File: src/rtl/inst_loader.sv
// Streams a counted, checksummed sequence of 32-bit words from a byte channel
// into instruction memory, holding the core out of fetch while it loads.
module inst_loader #(
  parameter int unsigned BASE_ADDR  = 0,
  parameter int unsigned ADDR_WIDTH = 16,
  parameter int unsigned DATA_WIDTH = 32
) (
  input  logic                  clk_i,
  input  logic                  rst_i,
  input  logic                  start_i,
  input  logic [7:0]            byte_i,
  input  logic                  byte_valid_i,
  output logic                  byte_ready_o,
  output logic                  we_o,
  output logic [ADDR_WIDTH-1:0] waddr_o,
  output logic [DATA_WIDTH-1:0] wdata_o,
  output logic                  cpu_hold_o,
  output logic                  busy_o,
  output logic                  done_o,
  output logic                  err_o
);

  localparam logic [ADDR_WIDTH-1:0] BASE_A = ADDR_WIDTH'(BASE_ADDR);

  typedef enum logic [2:0] {
    IDLE  = 3'd0,
    HDR0  = 3'd1,
    HDR1  = 3'd2,
    DATA  = 3'd3,
    WRITE = 3'd4,
    CHK   = 3'd5,
    DONE  = 3'd6
  } state_t;

  state_t                state_q;
  logic [15:0]           cnt_q;
  logic [15:0]           idx_q;
  logic [1:0]            byte_cnt_q;
  logic [DATA_WIDTH-1:0] word_q;
  logic [7:0]            csum_q;
  logic [ADDR_WIDTH-1:0] addr_q;
  logic                  ready_q;
  logic                  we_q;
  logic [ADDR_WIDTH-1:0] waddr_q;
  logic [DATA_WIDTH-1:0] wdata_q;
  logic                  hold_q;
  logic                  busy_q;
  logic                  done_q;
  logic                  err_q;
  logic                  accept_d;

  // ready_q is registered, so the handshake never loops through byte_valid_i
  assign accept_d = byte_valid_i & ready_q;

  always_ff @(posedge clk_i) begin
    if (!rst_i) begin
      state_q    <= IDLE;
      cnt_q      <= 16'd0;
      idx_q      <= 16'd0;
      byte_cnt_q <= 2'd0;
      word_q     <= '0;
      csum_q     <= 8'd0;
      addr_q     <= '0;
      ready_q    <= 1'b0;
      we_q       <= 1'b0;
      waddr_q    <= '0;
      wdata_q    <= '0;
      hold_q     <= 1'b0;
      busy_q     <= 1'b0;
      done_q     <= 1'b0;
      err_q      <= 1'b0;
    end else begin
      we_q <= 1'b0;
      case (state_q)
        IDLE: begin
          if (start_i) begin
            state_q    <= HDR0;
            done_q     <= 1'b0;
            err_q      <= 1'b0;
            hold_q     <= 1'b1;
            busy_q     <= 1'b1;
            ready_q    <= 1'b1;
            byte_cnt_q <= 2'd0;
            csum_q     <= 8'd0;
            idx_q      <= 16'd0;
            addr_q     <= BASE_A;
          end
        end
        HDR0: begin
          if (accept_d) begin
            cnt_q[7:0] <= byte_i;
            state_q    <= HDR1;
          end
        end
        HDR1: begin
          if (accept_d) begin
            cnt_q[15:8] <= byte_i;
            state_q     <= ({byte_i, cnt_q[7:0]} == 16'd0) ? CHK : DATA;
          end
        end
        DATA: begin
          if (accept_d) begin
            word_q     <= {byte_i, word_q[DATA_WIDTH-1:8]};
            csum_q     <= csum_q ^ byte_i;
            byte_cnt_q <= byte_cnt_q + 2'd1;
            // 4th byte completes the word; present it straight on the write port
            if (byte_cnt_q == 2'd3) begin
              state_q <= WRITE;
              ready_q <= 1'b0;
              we_q    <= 1'b1;
              wdata_q <= {byte_i, word_q[DATA_WIDTH-1:8]};
              waddr_q <= addr_q;
            end
          end
        end
        WRITE: begin
          idx_q   <= idx_q + 16'd1;
          addr_q  <= addr_q + ADDR_WIDTH'(4);
          ready_q <= 1'b1;
          state_q <= (({1'b0, idx_q} + 17'd1) < {1'b0, cnt_q}) ? DATA : CHK;
        end
        CHK: begin
          if (accept_d) begin
            err_q   <= (byte_i != csum_q);
            done_q  <= 1'b1;
            hold_q  <= 1'b0;
            busy_q  <= 1'b0;
            ready_q <= 1'b0;
            state_q <= DONE;
          end
        end
        DONE: begin
          state_q <= IDLE;
        end
        default: begin
          state_q <= IDLE;
          ready_q <= 1'b0;
          hold_q  <= 1'b0;
          busy_q  <= 1'b0;
        end
      endcase
    end
  end

  assign byte_ready_o = ready_q;
  assign we_o         = we_q;
  assign waddr_o      = waddr_q;
  assign wdata_o      = wdata_q;
  assign cpu_hold_o   = hold_q;
  assign busy_o       = busy_q;
  assign done_o       = done_q;
  assign err_o        = err_q;

endmodule
File: config.mk
export PLATFORM = ihp-sg13g2
export DESIGN_NAME = inst_loader
export DESIGN_NICKNAME = d
export VERILOG_FILES = /design/src/rtl/inst_loader.sv
export SDC_FILE = /design/constraint.sdc
export NUM_CORES = 1
export LEC_CHECK = 0
export CAP_MARGIN = 20
export CORE_ASPECT_RATIO = 0.7
export CORE_MARGIN = 25
export CORE_UTILIZATION = 40
export CTS_CLUSTER_SIZE = 4
export DETAILED_ROUTE_END_ITERATION = 16
export DONT_BUFFER_PORTS = 1
export GPL_ROUTABILITY_DRIVEN = 1
export HOLD_SLACK_MARGIN = 0.15
export MAX_ROUTING_LAYER = Metal4
export SLEW_MARGIN = 20
export SYNTH_ARGS = -nofsm -noshare
export SYNTH_HDL_FRONTEND = slang
export SYNTH_SLANG_ARGS = --single-unit
File: constraint.sdc
create_clock -name clk_i -period 1.9 [get_ports clk_i]
set_input_delay 0.19 -clock clk_i [delete_from_list [all_inputs] [get_ports clk_i]]
set_output_delay 0.19 -clock clk_i [all_outputs]
set_load 0.005 [all_outputs]
==> results of run 1 <==
## worst min-delay path, delay by kind of cell
| family | cells | cell delay (ps) |
|---|---|---|
| and+or+nand+nor | 2 | 130 |
| AOI/OAI and AO/OA | 2 | 140 |
## stage by stage
| step | cells | power, uW | worst slack (ps) | utilization, % | hold slack, ps |
|---|---|---|---|---|---|
| 3_3_place_gp | 979 | 4500 | 133 | 44.0 | 283 |
| 2_1_floorplan | 969 | 4360 | 240 | - | 273 |
| 6_report | 1051 | 8060 | 157 | 49.6 | 167 |
| 4_1_cts | 1045 | 8100 | 76.7 | 49.5 | 153 |
| 3_5_place_dp | 979 | 4500 | 73.0 | 44.0 | 282 |
| 5_1_grt | 1051 | 8350 | -0.211 | 49.6 | 171 |
## repair_timing
action                                  CTS  global route
gates resized for setup                   0             6
hold endpoints to repair                 53             0
hold buffers                             11             0
endpoints found under the setup margin    0             2
setup buffers                             0             4
## report_power, final
part | switching [uW] | internal (uW)
combinational | 374 | 199
clock | 1050 | 2500
sequential | 46.2 | 3890
## cells by family after synthesis
| group | share of synthesized area [%] |
|---|---|
| AOI/OAI and AO/OA | 14.9 |
| xor gates and xnor gates | 2.63 |
| buffers and inverters | 5.24 |
| DFF | 51.6 |
| muxes | 0.143 |
| other | 0.114 |
| and+or+nand+nor | 25.4 |
## cell type report
type | count | area share [%]
multi-input cells | 606 | 35.2
clock inverters | 6 | 0.210
flip-flops and latches | 134 | 42.2
diodes | 2 | 0.0699
clock buffers | 49 | 9.66
inverters | 21 | 0.734
tie cells | 136 | 6.34
repair buffers | 97 | 5.62
## registers in the layout (all words and copies together) (netlist names)
register / flops
addr_q: 14
busy_o: 1
byte_cnt_q: 2
byte_ready_o: 1
cnt_q: 16
csum_q: 8
done_o: 1
err_o: 1
idx_q: 16
state_q: 3
waddr_o: 14
wdata_o: 32
we_o: 1
word_q: 24
## final timing paths
path	endpoint	slack, ps	depth (start not counted)
max	state_q[2]	160	10
min	byte_ready_o	170	4
max reg2reg	state_q[2]	160	10
min reg2reg	wdata_o[5]	300	2
## per-layer routing
metal	part of all wire, %	global-route usage [%]
Metal2	49	14.4
Metal3	48	11.4
Metal4	2.5	0.0586
Metal5	0	-
## cell usage in the layout, fill, tap and decap left out, types with 11 or more instances in the layout
cell type,netlist,routed
o21ai_1,37,37
inv_1,21,27
nand2b_1,77,77
buf_16,0,16
nand2_1,138,138
xnor2_1,15,15
nand4_1,13,13
buf_1,67,72
nor2b_1,21,21
dfrbpq_1,134,133
a21oi_1,126,126
nor2_1,69,68
nand3_1,18,18
tiehi,1,134
nor3_1,21,21
dlygate4sd3_1,0,11
buf_8,1,35
a22oi_1,17,17
==> metrics, run 1 <==
worst-path cell chain nand4_1 -> buf_4 -> buf_1 -> nor3_1 -> or2_1 -> a21oi_1 -> nor4_1 -> nand4_1 -> o21ai_1 -> a21o_1; sequential share of the synthesized area 51.6%; Critical Path RT 2150 ps; die height 199 microns; Max-Cap Viols 0; DP HPWL 18.4 mm; vias in the first global route 6037; relative slew slack 82.8%; Synth Register Bits 134; Total GRT Usage 8.86%; nets 1057; crit path DAT 1990 ps; Bufs and invs on worst path 2; # rows 39; Sink Count 134; RD Place Congestion 0.599; Area after DPL 13800 sq um; cell count after synthesis 835; Yosys Warn Count 1; run status finished with violations; Synth cell types 34; Core Region 31300 sq um; Final ANT Viol Nets 0; Max Slew Vio Count 0; deepest clock path buffer count 3; Worst Hold Class primary input to flip-flop; slowest CP cell dfrbpq_1; max-fanout violation count 1; leakage 1.06 uW; Fin Setup TNS 0 ps; failing checks max-fanout violations; reg2reg start idx_q[1]; routed length on Metal2 12.4 mm; Area contributors post-synth dfrbpq_1 52%, a21oi_1 9.0%, nand2_1 7.9%; Root Driver buf_8; most frequent CP cell nand4_1; area of the multi-input gates 5470 sq um; crit-path max FO 6; worst-skew pair later-pin latency 370 ps; family with the most delay on the worst path simple AND/OR/NAND/NOR gates; via/cell ratio 5.67; final hold vios 0; filler cell count in the final layout 1809; Period minus WS final 1740 ps; crit end category flip-flop; clk_skew 7.66 ps; Clock transition at path regs 30 ps; fmax 0.574 GHz; CTS Buf Count 49; CP startpoint kind flip-flop; Die Wd 263 microns; DR WL Metal4 638 microns; VDD IR-drop max 25700 uV; Worst Setup SP idx_q[1]; count leader, synth nand2_1; largest area contributor in the netlist dfrbpq_1; Syn Area/Cell 15.2 sq um; final setup fails 0; synthesized cell area 12700 sq um; min-delay src byte_valid_i; initial core utilization 40.6%; transition time of the tightest slew-check pin 432 ps; first-pass GRT wire length 39.2 mm; synthesis-to-layout area growth 22.4%; Most used DFF post-synth dfrbpq_1; register area 6570 sq um; Vias 5959; top post-synthesis cells by count 138 x nand2_1, 134 x dfrbpq_1, 126 x a21oi_1; Metal3 wire len 12.2 mm; gr ovfl total 0; Max stage delay on crit path 220 ps; n_taps 0; power per cell area 518 nW/um^2; crit path kind flip-flop to flip-flop; Post-Route WL 25.3 mm; CTS tree built; pin count of the biggest net entering global routing 17; Period Utilization, post-route 91.7%; share of post-route cells with drive strength above 1 6.48%; Post-Layout Inst Area 15600 sq um; io pins 66; Iter 0 DRT Violations 216; initial antenna violation count 1; top-area cell type share of the netlist area 51.6%; Die Area 52400 sq um; # DRC 0; buffers added on ports 0; # H-tree levels 5; First-pass DRT Iterations 4; DR WL/cell 24.0 microns
Power figures use the tool's default switching activity.
==> run 2, diff against run 1 <==
CORE_MARGIN = unset   (was 25)
GPL_TIMING_DRIVEN = 0   (was unset)
==> run 2 against run 1 <==
  * The flow finishes with violations (max-fanout violations, negative setup slack)
  * Wire length grew 15%
  * First-iteration DRC count grew 3.2%
  * Clock-buffer cell count is the same
  * Power grew 1.0%
  * Final cell count grew 4.9%
  * Largest power group unchanged
==> metrics, run 2 (same netlist as run 1, synthesis figures left out) <==
run status finished with violations; failing checks max-fanout violations, negative setup slack; most frequent cells in the layout 136 x nand2_1, 134 x tiehi, 133 x dfrbpq_1, 126 x a21oi_1, 121 x buf_1; Area after DPL 14100 sq um; DR WL Metal4 776 microns; Sink Count 134; Period minus WS final 1930 ps; Metal3 wire len 15.2 mm; # DRC 0; Critical Path RT 2140 ps; Die Wd 248 microns; DR WL/cell 26.4 microns; vias in the first global route 6497; fmax 0.518 GHz; routed length on Metal2 13.2 mm; RD Place Congestion 0.614; pin count of the biggest net entering global routing 17; synthesis-to-layout area growth 26.1%; final setup margin -32.1 ps; Max Slew Vio Count 0; final setup fails 2; Total GRT Usage 11.7%; nets 1111; buffers added on ports 0; DP Cell Count 1019; max-fanout violation count 1; Vias 6377; First-pass DRT Iterations 4; commonest non-fill, non-tap cell in the layout nand2_1; io pins 66; Min Hold Slack 163 ps; deepest clock path buffer count 3; Hold Crit Depth 3; Post-Layout Inst Area 16000 sq um; CTS Buf Count 49; leakage 1.03 uW; VDD IR-drop max 17900 uV; relative slew slack 82.1%; share of post-route cells with drive strength above 1 7.43%; Clock transition at path regs 30 ps; crit end category flip-flop; clk_skew 9.76 ps; n_taps 0; final hold vios 0; CTS tree built; max reg flops 32; transition time of the tightest slew-check pin 449 ps; Final ANT Viol Nets 0; unrepaired setup endpoints after global routing true; crit-path max FO 8; CP startpoint kind flip-flop; Die Area 45700 sq um; via/cell ratio 5.78; first-pass GRT wire length 44.3 mm; crit path kind flip-flop to flip-flop; worst-skew pair later-pin latency 370 ps; Max-Cap Viols 0; # H-tree levels 5; initial core utilization 40.6%; Root Driver buf_8; Layout Cells excl Fill 1103; DR top layer Metal4; gr ovfl total 0; Post-Route WL 29.2 mm; Iter 0 DRT Violations 223; Core Region 31300 sq um; DP HPWL 21.9 mm; # rows 39; Power Total 8150 uW; Period Utilization, post-route 102%; Diodes inserted 0; crit path DAT 2170 ps; die height 184 microns; initial antenna violation count 0; power per cell area 508 nW/um^2; R2R cell count 14; Worst Hold Class primary input to flip-flop
[run 2: cell types whose count changed in the layout (fill, tap and decap cells not counted), sizes merged]
cell,before,now
buf,135,193
antennanp,2,0
dlygate4sd3,11,7
[run 2: power by group]
part	total (uW)	switching (uW)	internal (uW)
Sequential	3920	30.7	3890
Combinational	655	437	218
Clock	3570	1060	2500
[run 2: critical path, stage by stage, from the launching register on]
cell	delay [ps]
dfrbpq_1	170
buf_2	80
buf_1	160
nand4_1	150
buf_2	120
nor4_2	110
buf_2	130
nand3_1	150
a21o_1	150
a221oi_1	150
buf_2	130
o21ai_1	60
nor2b_1	80
o21ai_1	90
o21ai_1	60
[run 2: routing by layer]
layer | vias to the layer above | track usage, %
Metal5 | - | -
Metal2 | 2911 | 17.5
Metal3 | 156 | 16.3
Metal4 | 0 | 0
Metal1 | 3310 | -
[run 2: worst paths after layout]
| check | from | end | slack, ps |
|---|---|---|---|
| worst max register to register | idx_q[8] | state_q[1] | -30 |
| worst min register to register | word_q[12] | wdata_o[4] | 290 |
| worst min-delay path | byte_i[0] | cnt_q[0] | 160 |
| worst max-delay path | idx_q[8] | state_q[1] | -30 |
[run 2: metrics by stage]
step                utilization [%]  setup slack, ps  setup TNS [ps]
global placement               43.7             -232            -438
floorplan                         -              240               0
finish                         51.1            -32.1           -45.9
global route                   51.1             -155            -284
CTS                            50.6            -1.72           -1.72
detailed placement             44.8             -421           -8260
[run 2: cell type report]
type / instances / area [sq um]
plain buffers: 71 / 546
clock buffers: 49 / 1500
clock inverters: 6 / 32.7
fillers: 1821 / 15300
inverters: 21 / 116
multi-input cells: 606 / 5500
flip-flops and latches: 134 / 6570
tie cells: 136 / 987
repair buffers: 80 / 782
[run 2: timing repair]
action / in CTS / in global routing
endpoints found under the setup margin: 33 / 51
pin swaps: 16 / 12
setup buffers: 12 / 11
endpoints found under the hold margin: 8 / 1
hold buffers: 6 / 1
gates resized for setup: 21 / 14
